<file path="config.mk">
export PLATFORM = ihp-sg13g2
export DESIGN_NAME = button_event_ctrl_flat
export DESIGN_NICKNAME = d
export VERILOG_FILES = /design/src/rtl/button_event_ctrl_pkg.sv /design/src/rtl/button_event_ctrl_if.sv /design/src/rtl/button_event_ctrl_pb_debounce.sv /design/src/rtl/button_event_ctrl.sv /design/src/flat_wrapper.sv
export SDC_FILE = /design/constraint.sdc
export NUM_CORES = 1
export LEC_CHECK = 0
export BUFFER_PORTS_ARGS = -buffer_cell sg13g2_buf_2
export CAP_MARGIN = 20
export CORE_UTILIZATION = 56
export CTS_CLUSTER_SIZE = 8
export DETAILED_ROUTE_END_ITERATION = 12
export GPL_TIMING_DRIVEN = 0
export PLACE_DENSITY_LB_ADDON = 0.12
export SLEW_MARGIN = 20
export SYNTH_ARGS = -nofsm -noshare
export SYNTH_HDL_FRONTEND = slang
export SYNTH_HIERARCHICAL = 1
export SYNTH_SLANG_ARGS = --single-unit
</file>
<file path="constraint.sdc">
create_clock -name clock -period 1.7 [get_ports clock]
set_input_delay 0.085 -clock clock [delete_from_list [all_inputs] [get_ports clock]]
set_output_delay 0.085 -clock clock [all_outputs]
set_load 0.01 [all_outputs]
</file>
<file path="src/rtl/button_event_ctrl_pkg.sv">
// Shared definitions for the pushbutton event block: debounce state encoding,
// evt_word bit positions and a helper that packs the event word.
package button_event_ctrl_pkg;

    typedef enum logic [1:0] {
        UP        = 2'd0,
        WAIT_DOWN = 2'd1,
        DOWN      = 2'd2,
        WAIT_UP   = 2'd3
    } db_state_e;

    localparam int EVT_PEND1_BIT = 0;
    localparam int EVT_PEND2_BIT = 1;
    localparam int EVT_LVL1_BIT  = 2;
    localparam int EVT_LVL2_BIT  = 3;
    localparam int EVT_CNT1_LSB  = 8;
    localparam int EVT_CNT2_LSB  = 16;
    localparam int EVT_CNT_W     = 8;

    function automatic logic [31:0] pack_evt_word(
        input logic [1:0]           pend,
        input logic [1:0]           lvl,
        input logic [EVT_CNT_W-1:0] cnt1,
        input logic [EVT_CNT_W-1:0] cnt2
    );
        logic [31:0] w;
        w                              = '0;
        w[EVT_PEND1_BIT]               = pend[0];
        w[EVT_PEND2_BIT]               = pend[1];
        w[EVT_LVL1_BIT]                = lvl[0];
        w[EVT_LVL2_BIT]                = lvl[1];
        w[EVT_CNT1_LSB +: EVT_CNT_W]   = cnt1;
        w[EVT_CNT2_LSB +: EVT_CNT_W]   = cnt2;
        return w;
    endfunction

endpackage

</file>
<file path="src/rtl/button_event_ctrl_if.sv">
// Processor-side view of the event block: read strobe in, event word and irq out.
interface button_event_ctrl_if;
    logic        rd_strobe;
    logic [31:0] evt_word;
    logic        evt_irq;

    modport master (output rd_strobe, input evt_word, input evt_irq);
    modport slave  (input rd_strobe, output evt_word, output evt_irq);
endinterface

</file>
<file path="src/rtl/button_event_ctrl_pb_debounce.sv">
// One pushbutton: 2-flop synchronizer, 4-state debounce FSM with stability
// counter, registered debounced level and a one-cycle press pulse.
module pb_debounce
    import button_event_ctrl_pkg::*;
#(
    parameter int DEBOUNCE_CYCLES = 50000,
    parameter int CNT_W           = 16
) (
    input  logic clock,
    input  logic aclr,
    input  logic pb_n,
    output logic level,
    output logic press
);

    // The entry sample counts as the first stable one, so the counter
    // reaching DEBOUNCE_CYCLES-1 marks DEBOUNCE_CYCLES stable samples.
    localparam int               LAST_INT = (DEBOUNCE_CYCLES > 1) ? DEBOUNCE_CYCLES - 1 : 1;
    localparam logic [CNT_W-1:0] CNT_LAST = CNT_W'(LAST_INT);

    logic             sync1_reg;
    logic             sync2_reg;
    db_state_e        state_reg;
    logic [CNT_W-1:0] cnt_reg;
    logic             level_reg;
    logic             press_reg;

    always_ff @(posedge clock or negedge aclr) begin
        if (!aclr) begin
            sync1_reg <= 1'b1;
            sync2_reg <= 1'b1;
            state_reg <= UP;
            cnt_reg   <= '0;
            level_reg <= 1'b0;
            press_reg <= 1'b0;
        end else begin
            sync1_reg <= pb_n;
            sync2_reg <= sync1_reg;
            press_reg <= 1'b0;
            case (state_reg)
                UP: begin
                    if (!sync2_reg) begin
                        state_reg <= WAIT_DOWN;
                        cnt_reg   <= '0;
                    end
                end
                WAIT_DOWN: begin
                    if (sync2_reg) begin
                        state_reg <= UP;
                    end else begin
                        cnt_reg <= cnt_reg + 1'b1;
                        if (cnt_reg + 1'b1 == CNT_LAST) begin
                            state_reg <= DOWN;
                            level_reg <= 1'b1;
                            press_reg <= 1'b1;
                        end
                    end
                end
                DOWN: begin
                    if (sync2_reg) begin
                        state_reg <= WAIT_UP;
                        cnt_reg   <= '0;
                    end
                end
                WAIT_UP: begin
                    if (!sync2_reg) begin
                        state_reg <= DOWN;
                    end else begin
                        cnt_reg <= cnt_reg + 1'b1;
                        if (cnt_reg + 1'b1 == CNT_LAST) begin
                            state_reg <= UP;
                            level_reg <= 1'b0;
                        end
                    end
                end
                default: state_reg <= UP;
            endcase
        end
    end

    assign level = level_reg;
    assign press = press_reg;

endmodule

</file>
<file path="src/rtl/button_event_ctrl.sv">
// Two debounced pushbuttons feeding sticky pending flags, 8-bit press counters
// and a processor-readable event word with an interrupt.
module button_event_ctrl
    import button_event_ctrl_pkg::*;
#(
    parameter int DEBOUNCE_CYCLES = 50000,
    parameter int CNT_W           = 16
) (
    input  logic                clock,
    input  logic                aclr,
    input  logic                pb1_n,
    input  logic                pb2_n,
    button_event_ctrl_if.slave  bus
);

    logic [1:0]           pb_raw;
    logic [1:0]           level;
    logic [1:0]           press;
    logic [1:0]           pend_reg;
    logic [1:0]           pend_next;
    logic [EVT_CNT_W-1:0] cnt_reg [2];
    logic                 irq_reg;

    assign pb_raw = {pb2_n, pb1_n};

    generate
        for (genvar gi = 0; gi < 2; gi++) begin : g_pb
            pb_debounce #(
                .DEBOUNCE_CYCLES (DEBOUNCE_CYCLES),
                .CNT_W           (CNT_W)
            ) u_db (
                .clock (clock),
                .aclr  (aclr),
                .pb_n  (pb_raw[gi]),
                .level (level[gi]),
                .press (press[gi])
            );
        end
    endgenerate

    // A press arriving with the read strobe wins, so no event is dropped.
    assign pend_next = press | (pend_reg & {2{~bus.rd_strobe}});

    always_ff @(posedge clock or negedge aclr) begin
        if (!aclr) begin
            pend_reg <= '0;
            irq_reg  <= 1'b0;
            for (int i = 0; i < 2; i++) begin
                cnt_reg[i] <= '0;
            end
        end else begin
            pend_reg <= pend_next;
            irq_reg  <= |pend_next;
            for (int i = 0; i < 2; i++) begin
                if (press[i]) begin
                    cnt_reg[i] <= cnt_reg[i] + 8'd1;
                end
            end
        end
    end

    // Every bit of the event word is taken directly from a flop.
    assign bus.evt_word = pack_evt_word(pend_reg, level, cnt_reg[0], cnt_reg[1]);
    assign bus.evt_irq  = irq_reg;

endmodule

</file>
<file path="src/flat_wrapper.sv">
// flat-port wrapper written by rule: the top's interface ports become plain ports
module button_event_ctrl_flat import button_event_ctrl_pkg::*;
#(
    parameter int DEBOUNCE_CYCLES = 50000,
    parameter int CNT_W           = 16
)
  (clock, aclr, pb1_n, pb2_n, bus_rd_strobe, bus_evt_word, bus_evt_irq);
  button_event_ctrl_if bus_i ();
  input  logic clock;
  input  logic aclr;
  input  logic pb1_n;
  input  logic pb2_n;
  input wire logic [$bits(bus_i.rd_strobe)-1:0] bus_rd_strobe;
  output wire logic [$bits(bus_i.evt_word)-1:0] bus_evt_word;
  output wire logic [$bits(bus_i.evt_irq)-1:0] bus_evt_irq;
  assign bus_i.rd_strobe = bus_rd_strobe;
  assign bus_evt_word = bus_i.evt_word;
  assign bus_evt_irq = bus_i.evt_irq;
  button_event_ctrl #(.DEBOUNCE_CYCLES(DEBOUNCE_CYCLES), .CNT_W(CNT_W)) u_core (.clock(clock), .aclr(aclr), .pb1_n(pb1_n), .pb2_n(pb2_n), .bus(bus_i));
endmodule
</file>
<file path="ihp-sg13g2_excerpts/config.mk">
# From ihp-sg13g2/config.mk (excerpt)
# The design's config.mk overrides what is set with ?=.
export DONT_USE_CELLS += \
sg13g2_lgcp_1 \
sg13g2_sighold \
sg13g2_slgcp_1 \
sg13g2_dfrbp_2
export IO_PLACER_V ?= Metal2
export IO_PLACER_H ?= Metal3
export MIN_ROUTING_LAYER    ?= Metal2
export MAX_ROUTING_LAYER    ?= Metal5
</file>
<file path="ihp-sg13g2_excerpts/tech.lef">
# From ihp-sg13g2/lef/sg13g2_tech.lef (excerpt)
LAYER Metal1
  TYPE ROUTING ;
  DIRECTION HORIZONTAL ;
  PITCH 0.42 ;
  WIDTH 0.16 ;
END Metal1
LAYER Metal2
  TYPE ROUTING ;
  DIRECTION VERTICAL ;
  PITCH 0.48 ;
  WIDTH 0.20 ;
END Metal2
LAYER Metal3
  TYPE ROUTING ;
  DIRECTION HORIZONTAL ;
  PITCH 0.42 ;
  WIDTH 0.20 ;
END Metal3
LAYER Metal4
  TYPE ROUTING ;
  DIRECTION VERTICAL ;
  PITCH 0.48 ;
  WIDTH 0.20 ;
END Metal4
LAYER Metal5
  TYPE ROUTING ;
  DIRECTION HORIZONTAL ;
  PITCH 0.42 ;
  WIDTH 0.20 ;
END Metal5
# From ihp-sg13g2/lef/sg13g2_stdcell.lef (excerpt)
SITE CoreSite
  CLASS CORE ;
  SIZE 0.48 BY 3.78 ;
END CoreSite
</file>
<file path="ihp-sg13g2_excerpts/setRC.tcl">
# From ihp-sg13g2/setRC.tcl (excerpt)
# kohm/um and pF/um, for estimates until the routed wires are extracted.
set_layer_rc -layer Metal2 -resistance 2.53519E-03 -capacitance 1.69121E-04
set_layer_rc -layer Metal3 -resistance 1.54329E-03 -capacitance 1.82832E-04
set_layer_rc -layer Metal4 -resistance 6.31424E-04 -capacitance 1.66454E-04
set_layer_rc -layer Metal5 -resistance 6.84051E-04 -capacitance 8.57431E-05
set_wire_rc -signal -resistance 2.07259E-03 -capacitance 1.73072E-04
set_wire_rc -clock -resistance 2.48603E-03 -capacitance 1.44812E-04
</file>
<file path="ihp-sg13g2_excerpts/cells.lib">
/* An excerpt, not the whole library; the values are those that the flow read. It holds, for a
   selection of cell families, the type with the most total area after synthesis of the first run.
   It also covers part of the worst setup path after synthesis of the first run. Delay tables are
   given for some arcs of that path. The other tables are samples, cut to their first index points.
   Everything else is left out. */
/* ihp-sg13g2/lib/sg13g2_stdcell_typ_1p20V_25C.lib */
library (sg13g2_stdcell_typ_1p20V_25C) {
  delay_model : table_lookup;
  capacitive_load_unit (1,pf);
  leakage_power_unit : "1pW";
  time_unit : "1ns";
  voltage_unit : "1V";
  nom_temperature : 25;
  nom_voltage : 1.2;
  operating_conditions (sg13g2_stdcell_typ_1p20V_25C) {
    process : 1;
    temperature : 25;
    voltage : 1.2;
  }
  power_lut_template (POWER_7x7ds1) {
    variable_1 : input_transition_time;
    variable_2 : total_output_net_capacitance;
  }
  lu_table_template (TIMING_DELAY_7x7ds1) {
    variable_1 : input_net_transition;
    variable_2 : total_output_net_capacitance;
  }
  power_lut_template (passive_POWER_7x1ds1) {
    variable_1 : input_transition_time;
  }
  cell (sg13g2_a22oi_1) {
    area : 10.8486;
    cell_leakage_power : 138.865;
    pin (Y) {
      direction : "output";
      function : "!((A1*A2)+(B1*B2))";
    }
    pin (A1) {
      direction : "input";
      capacitance : 0.00310361;
    }
    pin (A2) {
      direction : "input";
      capacitance : 0.00309569;
    }
    pin (B1) {
      direction : "input";
      capacitance : 0.00303787;
    }
    pin (B2) {
      direction : "input";
      capacitance : 0.00301539;
    }
  }
  cell (sg13g2_dfrbpq_1) {
    area : 48.9888;
    cell_leakage_power : 510.516;
    pin (Q) {
      direction : "output";
      function : "IQ";
      timing () {
        related_pin : "CLK";
        timing_sense : non_unate;
        timing_type : rising_edge;
        cell_rise (TIMING_DELAY_7x7ds1) {
          index_1 ("0.0186, 0.0966, 0.174, 0.3294, 0.6408, 1.263, 2.5074");
          index_2 ("0.001, 0.0234, 0.039, 0.0648, 0.108, 0.18, 0.3");
          values ( \
            "0.156312, 0.221556, 0.264872, 0.336742, 0.456284, 0.655461, 0.98727", \
            "0.193883, 0.259702, 0.303134, 0.374646, 0.494267, 0.693571, 1.02603", \
            "0.219552, 0.28525, 0.328671, 0.400172, 0.519756, 0.718981, 1.05283", \
            "0.258003, 0.323679, 0.367198, 0.438686, 0.558207, 0.75734, 1.0894", \
            "0.313349, 0.378983, 0.422406, 0.494019, 0.613563, 0.812697, 1.14462", \
            "0.389671, 0.455303, 0.498808, 0.570266, 0.689911, 0.889149, 1.22102", \
            "0.492522, 0.55849, 0.601935, 0.673454, 0.793027, 0.992345, 1.32417" \
          );
        }
      }
    }
    pin (CLK) {
      direction : "input";
      capacitance : 0.00276968;
      internal_power () {
        rise_power (passive_POWER_7x1ds1) {
          index_1 ("0.0186, 0.0966, 0.174");
          values ( \
            "0.0110468, 0.0106605, 0.0106869" \
          );
        }
      }
    }
    pin (D) {
      direction : "input";
      capacitance : 0.00141962;
    }
    pin (RESET_B) {
      direction : "input";
      capacitance : 0.00508666;
    }
    ff (IQ,IQN) {
      clear : "RESET_B'";
      clocked_on : "CLK";
      next_state : "D";
    }
  }
  cell (sg13g2_mux2_1) {
    area : 18.144;
    cell_leakage_power : 246.339;
    pin (X) {
      direction : "output";
      function : "(!S*A0)+(S*A1)";
      internal_power () {
        related_pin : "S";
        rise_power (POWER_7x7ds1) {
          index_1 ("0.0186, 0.0966");
          index_2 ("0.001, 0.0234");
          values ( \
            "0.00907677, 0.00945737", \
            "0.00898543, 0.00934673" \
          );
        }
      }
    }
    pin (A0) {
      direction : "input";
      capacitance : 0.00278055;
    }
    pin (A1) {
      direction : "input";
      capacitance : 0.00288461;
    }
    pin (S) {
      direction : "input";
      capacitance : 0.00505031;
    }
  }
  cell (sg13g2_nand4_1) {
    area : 10.8864;
    pin (Y) {
      direction : "output";
      function : "!(A*B*C*D)";
      timing () {
        related_pin : "D";
        timing_sense : negative_unate;
        timing_type : combinational;
        cell_fall (TIMING_DELAY_7x7ds1) {
          index_1 ("0.0186, 0.0966, 0.174, 0.3294, 0.6408, 1.263, 2.5074");
          index_2 ("0.001, 0.0234, 0.039, 0.0648, 0.108, 0.18, 0.3");
          values ( \
            "0.0829563, 0.26089, 0.383439, 0.585524, 0.924268, 1.4886, 2.429", \
            "0.108794, 0.289985, 0.412895, 0.615797, 0.954387, 1.51909, 2.45905", \
            "0.1265, 0.313436, 0.436884, 0.639755, 0.978807, 1.54337, 2.48389", \
            "0.15249, 0.354015, 0.480567, 0.684932, 1.02435, 1.58912, 2.53059", \
            "0.187634, 0.422377, 0.557601, 0.77073, 1.11463, 1.68012, 2.62139", \
            "0.228723, 0.531543, 0.685669, 0.918641, 1.28188, 1.86062, 2.80524", \
            "0.284925, 0.693449, 0.885356, 1.15815, 1.56272, 2.18255, 3.1595" \
          );
        }
      }
    }
    pin (A) {
      direction : "input";
      capacitance : 0.00287103;
    }
    pin (B) {
      direction : "input";
      capacitance : 0.00301034;
    }
    pin (C) {
      direction : "input";
      capacitance : 0.00302907;
    }
    pin (D) {
      direction : "input";
      capacitance : 0.00299934;
    }
  }
}
</file>
# Cells and area after synthesis of the first run, for the excerpt's cell types

Cells by type:

| cell                          | number | area (um2) |
|---|---|---|
| dfrbpq_1                      | 63     | 3086.3 |
| mux2_1                        | 18     | 326.6 |
| a22oi_1                       | 28     | 303.8 |
| nand4_1                       | 12     | 130.6 |
| types not in the excerpt (21) | 217    | 1955.9 |
| all cells                     | 338    | 5803.2 |

# Slew, load and delay along the worst setup path after synthesis of the first run

No wires, ideal clock.

Path type: reg-to-reg
Clock arrival at the launching flip-flop: 0.0000 ns

Arc by arc:

| cell     | timing arc | edge in and out | input transition (ns) | fanout | output load (pF) | cell delay (ns) |
|---|---|---|---|---|---|---|
| dfrbpq_1 | CLK to Q   | rise to rise    | 0.0000                | 7      | 0.0199           | 0.2024 |
| nand4_1  | B to Y     | rise to fall    | 0.0898                | 4      | 0.0168           | 0.2241 |
| nor3_2   | B to Y     | fall to rise    | 0.2186                | 4      | 0.0165           | 0.1869 |
| xor2_1   | B to X     | rise to rise    | 0.1586                | 1      | 0.0031           | 0.1356 |
| nand4_1  | D to Y     | rise to fall    | 0.0601                | 3      | 0.0108           | 0.1754 |
| nor2_2   | B to Y     | fall to rise    | 0.1603                | 3      | 0.0107           | 0.1020 |
| mux2_1   | S to X     | rise to fall    | 0.0850                | 1      | 0.0014           | 0.1683 |

Arrival time: 1.1946 ns
Data required time: 1.5783 ns
Path slack: 0.3836 ns

==> out/metrics.cfg, run 1 <==
[outcome]
status = finished, violations left
violations = fanout limit

[clock_tree]
cts_buffers = 17
clock_sinks = 63
h-tree-depth = 4
clkSlewWorstSetupHoldPaths_ps = 30
cts_tree = done
ctsLongestPathBuffers = 2
clock_latency_ps = 330
cts-root-buf = buf_4
post_cts_resized = 0

[routing]
drt_pass1_iterations = 4
drt_iter0_drc = 163
dr_total_vias = 2539
drcViolationCount = 0
post_drt_wl_per_cell_microns = 22.2
wl_metal3_mm = 4.50
routed_via_density = 6.05
wl_metal4_microns = 187
drt-total-wl_mm = 9.33
drt-metal2-wl_mm = 4.63
ant_nets = 0

[global_routing]
antenna_found_initial = 0
grt_pass1_wl_mm = 15.4
grt-ovfl-total = 0
track_usage_pct = 7.19
grt_start_max_net_pins = 17
grt_pass1_vias = 2619

[timing]
worst_slew_pin_slew_ps = 263
finalHoldViolations = 0
skew_ps = 3.06
setup_viol = 0
slew_violations = 0
drv_fanout = 1
final.setup.tns_ps = 0
min_period_over_period_pct = 91.9
worst_slack_ps = 138
max_slew_margin_pct = 89.5
rsz0062_at_grt = false
max_freq_mhz = 640
min_period_ps = 1560

[placement]
pre_cts_ws_ps = 55.0
place_inst = 395
portBuffers = 25
gp_congestion = 0.516
dp_hpwl_mm = 6.79
placed_area_sq_um = 6260

[power]
power_density_nw_per_um2 = 496
power.leakage_nw = 236
vdd_drop_max_mv = 5.20

[synth]
ys_seq_elements = 63
syn_inst = 338
synth_area_per_cell_sq_um = 17.2
synth.distinct_cells = 25
synth_flop_cell = dfrbpq_1
syn-cell-area_sq_um = 5800
yosysTopAreaCellShare_pct = 53.2
ys_warn_count = 6
synth_seq_area_share_pct = 53.2
synth_top_cell_by_area = dfrbpq_1
post-synth-top-count-cell = dfrbpq_1
synth_commonest_cells = 63 x dfrbpq_1, 35 x inv_1, 28 x a22oi_1, 22 x buf_1
synth.area.top_cells = dfrbpq_1 53%, mux2_1 5.6%, a22oi_1 5.2%

[min_path]
whs_endpoint = u_core/g_pb[1].u_db/sync2_reg$_DFF_PN1_
hold_depth = 0
hp-start = u_core/g_pb[1].u_db/sync1_reg$_DFF_PN1_
hold_class = reg2reg

[cells_and_area]
seq_area_sq_um = 3090
areaGrowthSynthToFinish_pct = 16.1
fin_area_sq_um = 6740
final_net_count = 426
layout-drive-gt1-share_pct = 12.1
num_antenna_cells = 0
final_cell_count_no_fill = 420
largest_reg_flops = 32
multiInputGateArea_sq_um = 2360
fillCellCount = 494

[setup_path]
start_kind = flip-flop
critPathKind = reg2reg
endpoint_kind = flip-flop
cpMaxStageDelayCell = nand3_1
worstPathCellList = nand3_1 > nor3_2 > xor2_1 > nand4_1 > nor2_2 > mux2_1
rr_worst_depth = 6
cp.required_ps = 1910
r2r-end = u_core/g_pb[0].u_db/state_reg[1]$_DFFE_PN0P_
r2r_setup_slack_ps = 140
arrival_ps = 1770
critPathMaxStageDelay_ps = 270
crit_fanout = 7
r2r-start = u_core/g_pb[0].u_db/cnt_reg[4]$_DFFE_PN0P_

[floorplan]
taps = 0
core_sq_um = 9950
fp.dieH_microns = 137
initial_utilization_pct = 58.3
dieWidth_microns = 137
die_area_sq_um = 18700
rows = 26
io-pin-count = 38

[flow_run]
maxCapViolCount = 0

-- worst max-delay path by stage --
stage                                                from                                            to  cells past startpoint
3_3_place_gp   u_core/g_pb[0].u_db/cnt_reg[0]$_DFFE_PN0P_  u_core/g_pb[0].u_db/state_reg[1]$_DFFE_PN0P_                      6
4_1_cts        u_core/g_pb[0].u_db/cnt_reg[0]$_DFFE_PN0P_  u_core/g_pb[0].u_db/state_reg[1]$_DFFE_PN0P_                      7
6_report       u_core/g_pb[0].u_db/cnt_reg[4]$_DFFE_PN0P_  u_core/g_pb[0].u_db/state_reg[1]$_DFFE_PN0P_                      6
2_1_floorplan  u_core/g_pb[0].u_db/cnt_reg[0]$_DFFE_PN0P_  u_core/g_pb[0].u_db/state_reg[1]$_DFFE_PN0P_                      6
5_1_grt           u_core/g_pb[1].u_db/sync2_reg$_DFF_PN1_   u_core/g_pb[1].u_db/cnt_reg[11]$_DFFE_PN0P_                      8
3_5_place_dp   u_core/g_pb[0].u_db/cnt_reg[0]$_DFFE_PN0P_  u_core/g_pb[0].u_db/state_reg[1]$_DFFE_PN0P_                      7
-- layout by cell type, fill, tap and decap left out, drive strengths merged --
cell type	n
buf	89
and2	8
nand2	20
a21o	10
nand2b	12
xor2	6
dlygate4sd3	3
inv	36
xnor2	14
nand4	12
or3	4
nor2	22
nor3	12
nor4	8
or2	3
nand3	18
o21ai	16
and4	2
mux2	18
tielo	12
a22oi	28
nor2b	4
dfrbpq	63
-- final cells by class --
type                    count  area share [%]
flip-flops and latches     63            45.8
clock inverters             1          0.0808
plain buffers              22            2.37
multi-input cells         217            35.0
tie cells                  12            1.29
clock buffers              17            5.81
inverters                  35            2.83
repair buffers             53            6.81
-- power by group --
| part | internal, mW | total (mW) | switching [mW] |
|---|---|---|---|
| clock network | 0.709 | 1.09 | 0.384 |
| registers | 2.07 | 2.11 | 0.0437 |
| logic | 0.0585 | 0.138 | 0.0795 |
| total | 2.83 | 3.34 | 0.507 |
-- repair_timing --
item                                    4_1_cts  5_1_grt
setup buffers                                 0        4
endpoints found under the hold margin         4        0
endpoints found under the setup margin        0        6
hold buffers                                  3        0
-- logic make-up (layout without fill, tap and decap cells) --
family                    count (synthesis)  count (layout)  share of synthesized area, %
AOI/OAI and AO/OA                        54              54                          9.92
xor gates and xnor gates                 20              20                          5.00
buffers and inverters                    57             128                          6.03
DFF                                      63              63                          53.2
muxes                                    18              18                          5.63
other                                     1              12                         0.125
and+or+nand+nor                         125             125                          20.1
-- worst max-delay path: cells and delay by family (launching register included) --
kind             cells  cell delay (ps)
multiplexers         1              190
flip-flops           1              250
AND/OR/NAND/NOR      4              860
XOR/XNOR             1              150
-- metal layers --
layer | up-vias | global-route usage, % | share of wire (%)
Metal2 | 1137 | 17.5 | 50
Metal4 | 2 | 0 | 2.0
Metal5 | - | 0 | 0.19
Metal1 | 1360 | - | -
Metal3 | 40 | 11.9 | 48
-- per-stage QoR --
stage	hold WS, ps	utilization (%)	total power, mW
2_1_floorplan	136	-	2.20
3_3_place_gp	190	61.4	2.24
3_5_place_dp	192	62.9	2.26
4_1_cts	201	67.4	3.36
5_1_grt	207	67.7	3.46
6_report	202	67.7	3.34
No activity file was read; power rests on OpenSTA's default activity.
==> inputs of run 2 (changes only) <==
- PLACE_DENSITY: unset -> 0.87
- PLACE_DENSITY_LB_ADDON: 0.12 -> unset
- SETUP_SLACK_MARGIN: unset -> 0.5
- TNS_END_PERCENT: unset -> 5
==> run 2 against run 1 <==
The run still ends with fanout limit unresolved. Clock skew is 0.79 ps higher. Sequential share of layout area is 2.4 points lower. Sequential cell count stayed put.
==> out/metrics.cfg, run 2 (synthesized netlist as in run 1, its figures left out) <==
[global_routing]
grt_pass1_vias = 2763  ; was 2,619
grt-ovfl-total = 0  ; unchanged
grt_pass1_wl_mm = 17.2  ; was 15.4 mm
track_usage_pct = 7.97  ; was 7.19%
grt_start_max_net_pins = 17  ; unchanged
antenna_found_initial = 0  ; unchanged

[power]
swShare_pct = 16.4  ; was 15.2%
power.leakage_nw = 229  ; was 236 nW
pwr-share-seq_pct = 59.4  ; was 63.2%
power_density_nw_per_um2 = 493  ; was 496 nW/um^2
vdd_drop_max_mv = 5.27  ; was 5.20 mV
switching_power_uw = 578  ; was 507 uW
pwr-share-comb_pct = 5.6  ; was 4.1%
p_clk_share_pct = 35.0  ; was 32.7%
p_int_mw = 2.95  ; was 2.83 mW

[setup_path]
start_kind = flip-flop  ; unchanged
critPathKind = reg2reg  ; unchanged
cp.depth = 8  ; was 6
cpLargestDelayFamily = simple AND/OR/NAND/NOR gates  ; unchanged
critPathMaxStageDelay_ps = 220  ; was 270 ps
crit_fanout = 3  ; was 7
worstPathCellList = nand3_1 > buf_2 > buf_2 > nor4_2 > xnor2_1 > nor2_2 > buf_1 > nor2_1  ; was nand3_1 > nor3_2 > xor2_1 > nand4_1 > nor2_2 > mux2_1
rr_worst_depth = 8  ; was 6
endpoint_kind = flip-flop  ; unchanged
crit_top_cell = buf_2
cp.required_ps = 1900  ; was 1910 ps
r2r_setup_slack_ps = 330  ; was 140 ps
r2r-start = u_core/g_pb[0].u_db/cnt_reg[6]$_DFFE_PN0P_  ; was u_core/g_pb[0].u_db/cnt_reg[4]$_DFFE_PN0P_
cpMaxStageDelayCell = nor4_2  ; was nand3_1
crit_buf_inv = 3  ; was 0
setup.worst_path.end = u_core/g_pb[0].u_db/state_reg[0]$_DFFE_PN0P_  ; was u_core/g_pb[0].u_db/state_reg[1]$_DFFE_PN0P_
arrival_ps = 1570  ; was 1770 ps
r2r-end = u_core/g_pb[0].u_db/state_reg[0]$_DFFE_PN0P_  ; was u_core/g_pb[0].u_db/state_reg[1]$_DFFE_PN0P_
critPathLaunch = u_core/g_pb[0].u_db/cnt_reg[6]$_DFFE_PN0P_  ; was u_core/g_pb[0].u_db/cnt_reg[4]$_DFFE_PN0P_

[floorplan]
die_area_sq_um = 18700  ; unchanged
taps = 0  ; unchanged
core_sq_um = 9950  ; unchanged
rows = 26  ; unchanged
dieWidth_microns = 137  ; unchanged
initial_utilization_pct = 58.3  ; unchanged
io-pin-count = 38  ; unchanged
fp.dieH_microns = 137  ; unchanged

[timing]
setup_viol = 0  ; unchanged
max_freq_mhz = 728  ; was 640 MHz
drv_fanout = 1  ; unchanged
rsz0062_at_grt = true  ; was false
slew_violations = 0  ; unchanged
max_slew_margin_pct = 89.7  ; was 89.5%
worst_slew_pin_slew_ps = 258  ; was 263 ps
skew_ps = 3.85  ; was 3.06 ps
min_period_ps = 1370  ; was 1560 ps
finalHoldViolations = 0  ; unchanged
final.setup.tns_ps = 0  ; unchanged
min_period_over_period_pct = 80.7  ; was 91.9%

[clock_tree]
clkSlewWorstSetupHoldPaths_ps = 40  ; was 30 ps
clock_latency_ps = 330  ; about the same
h-tree-depth = 4  ; unchanged
cts_tree = done  ; unchanged
clock_sinks = 63  ; unchanged
cts_buffers = 17  ; unchanged
ctsLongestPathBuffers = 2  ; unchanged
cts-root-buf = buf_4  ; unchanged

[cells_and_area]
final_net_count = 458  ; was 426
num_antenna_cells = 0  ; unchanged
fillCellCount = 408  ; was 494
layout-drive-gt1-share_pct = 17.6  ; was 12.1%
layout_commonest_cell = buf_1  ; was dfrbpq_1
final_cell_mix = 77 x buf_1, 52 x dfrbpq_1, 40 x buf_2  ; was 63 x dfrbpq_1, 46 x buf_1, 36 x inv_1
final_util_pct = 71.9  ; was 67.7%
areaGrowthSynthToFinish_pct = 23.2  ; was 16.1%
final_cell_count_no_fill = 466  ; was 420
largest_reg_flops = 32  ; unchanged

[routing]
ant_nets = 0  ; unchanged
drt-total-wl_mm = 11.0  ; was 9.33 mm
drt_iter0_drc = 326  ; was 163
routed_via_density = 6.30  ; was 6.05
drcViolationCount = 0  ; unchanged
drt_pass1_iterations = 5  ; was 4
dr_total_vias = 2935  ; was 2,539
post_drt_wl_per_cell_microns = 23.6  ; was 22.2 microns

[placement]
place_inst = 394  ; was 395
dp_hpwl_mm = 6.86  ; was 6.79 mm
portBuffers = 25  ; unchanged
gp_congestion = 0.497  ; was 0.516

[outcome]
violations = fanout limit  ; unchanged
status = finished, violations left  ; unchanged

[min_path]
hold_class = in2async  ; was reg2reg

[flow_run]
maxCapViolCount = 0  ; unchanged

## run 2: changes by cell type in the layout (fill, tap and decap cells not counted), moves of 2 or more
cell      before  now
dfrbpq_1      63   52
nor3_2         2    4
nor3_1        10    8
dfrbpq_2       0   11
nor2b_1        4    1
buf_2         26   40
nor2b_2        0    3
buf_1         46   77
## run 2: worst register-to-register path, stage by stage, from the launching register on
cell and delay [ps]:
dfrbpq_2 190, nand3_1 150, buf_2 130, buf_2 90, nor4_2 220, xnor2_1 200, nor2_2 100, buf_1 80
nor2_1 70
## run 2: what timing repair did
action | in CTS | in global routing
endpoints found under the setup margin | 37 | 34
hold buffers | 3 | 0
setup buffers | 33 | 4
gates resized for setup | 15 | 6
endpoints found under the hold margin | 4 | 0
pin swaps | 17 | 4
## run 2: worst min-delay path by stage
stage | to | slack [ps]
final | u_core/g_pb[0].u_db/cnt_reg[14]$_DFFE_PN0P_ | 90
after global routing | u_core/g_pb[0].u_db/cnt_reg[14]$_DFFE_PN0P_ | 100
after CTS | u_core/g_pb[0].u_db/cnt_reg[14]$_DFFE_PN0P_ | 100
after detailed placement | u_core/g_pb[1].u_db/sync2_reg$_DFF_PN1_ | 190
after global placement | u_core/g_pb[1].u_db/sync2_reg$_DFF_PN1_ | 190
after floorplan | u_core/g_pb[0].u_db/sync1_reg$_DFF_PN1_ | 140
## run 2: routing by layer
layer   vias up  GRT usage (%)  wire [microns]
Metal1     1443              -               -
Metal2     1297           20.8            5340
Metal3      189           11.9            4610
Metal4        6          0.295            1020
Metal5        -              0              15
## run 2: final cells by class
type | instances | area (sq um) | share of cell area (%)
plain buffers | 22 | 163 | 2.28
clock buffers | 31 | 494 | 6.90
clock inverters | 1 | 5.44 | 0.0761
inverters | 35 | 191 | 2.66
multi-input cells | 217 | 2390 | 33.4
flip-flops and latches | 63 | 3110 | 43.4
tie cells | 12 | 87.1 | 1.22
repair buffers | 85 | 720 | 10.1
## run 2: through the flow
stage	setup WS, ps	power (mW)	area, sq um	hold slack [ps]
finish	327	3.53	7150	92.7
global route	255	3.64	7150	100
CTS	433	3.52	7110	101
detailed placement	112	2.27	6270	186
global placement	251	2.25	6130	187
floorplan	410	2.21	5900	136
## run 2: power by group through the flow
stage	clock (mW)	sequential (mW)	combinational [mW]
2_1_floorplan	0	2.13	0.0842
3_3_place_gp	0	2.14	0.115
3_5_place_dp	0	2.14	0.132
4_1_cts	1.24	2.09	0.184
5_1_grt	1.33	2.10	0.219
6_report	1.23	2.10	0.199
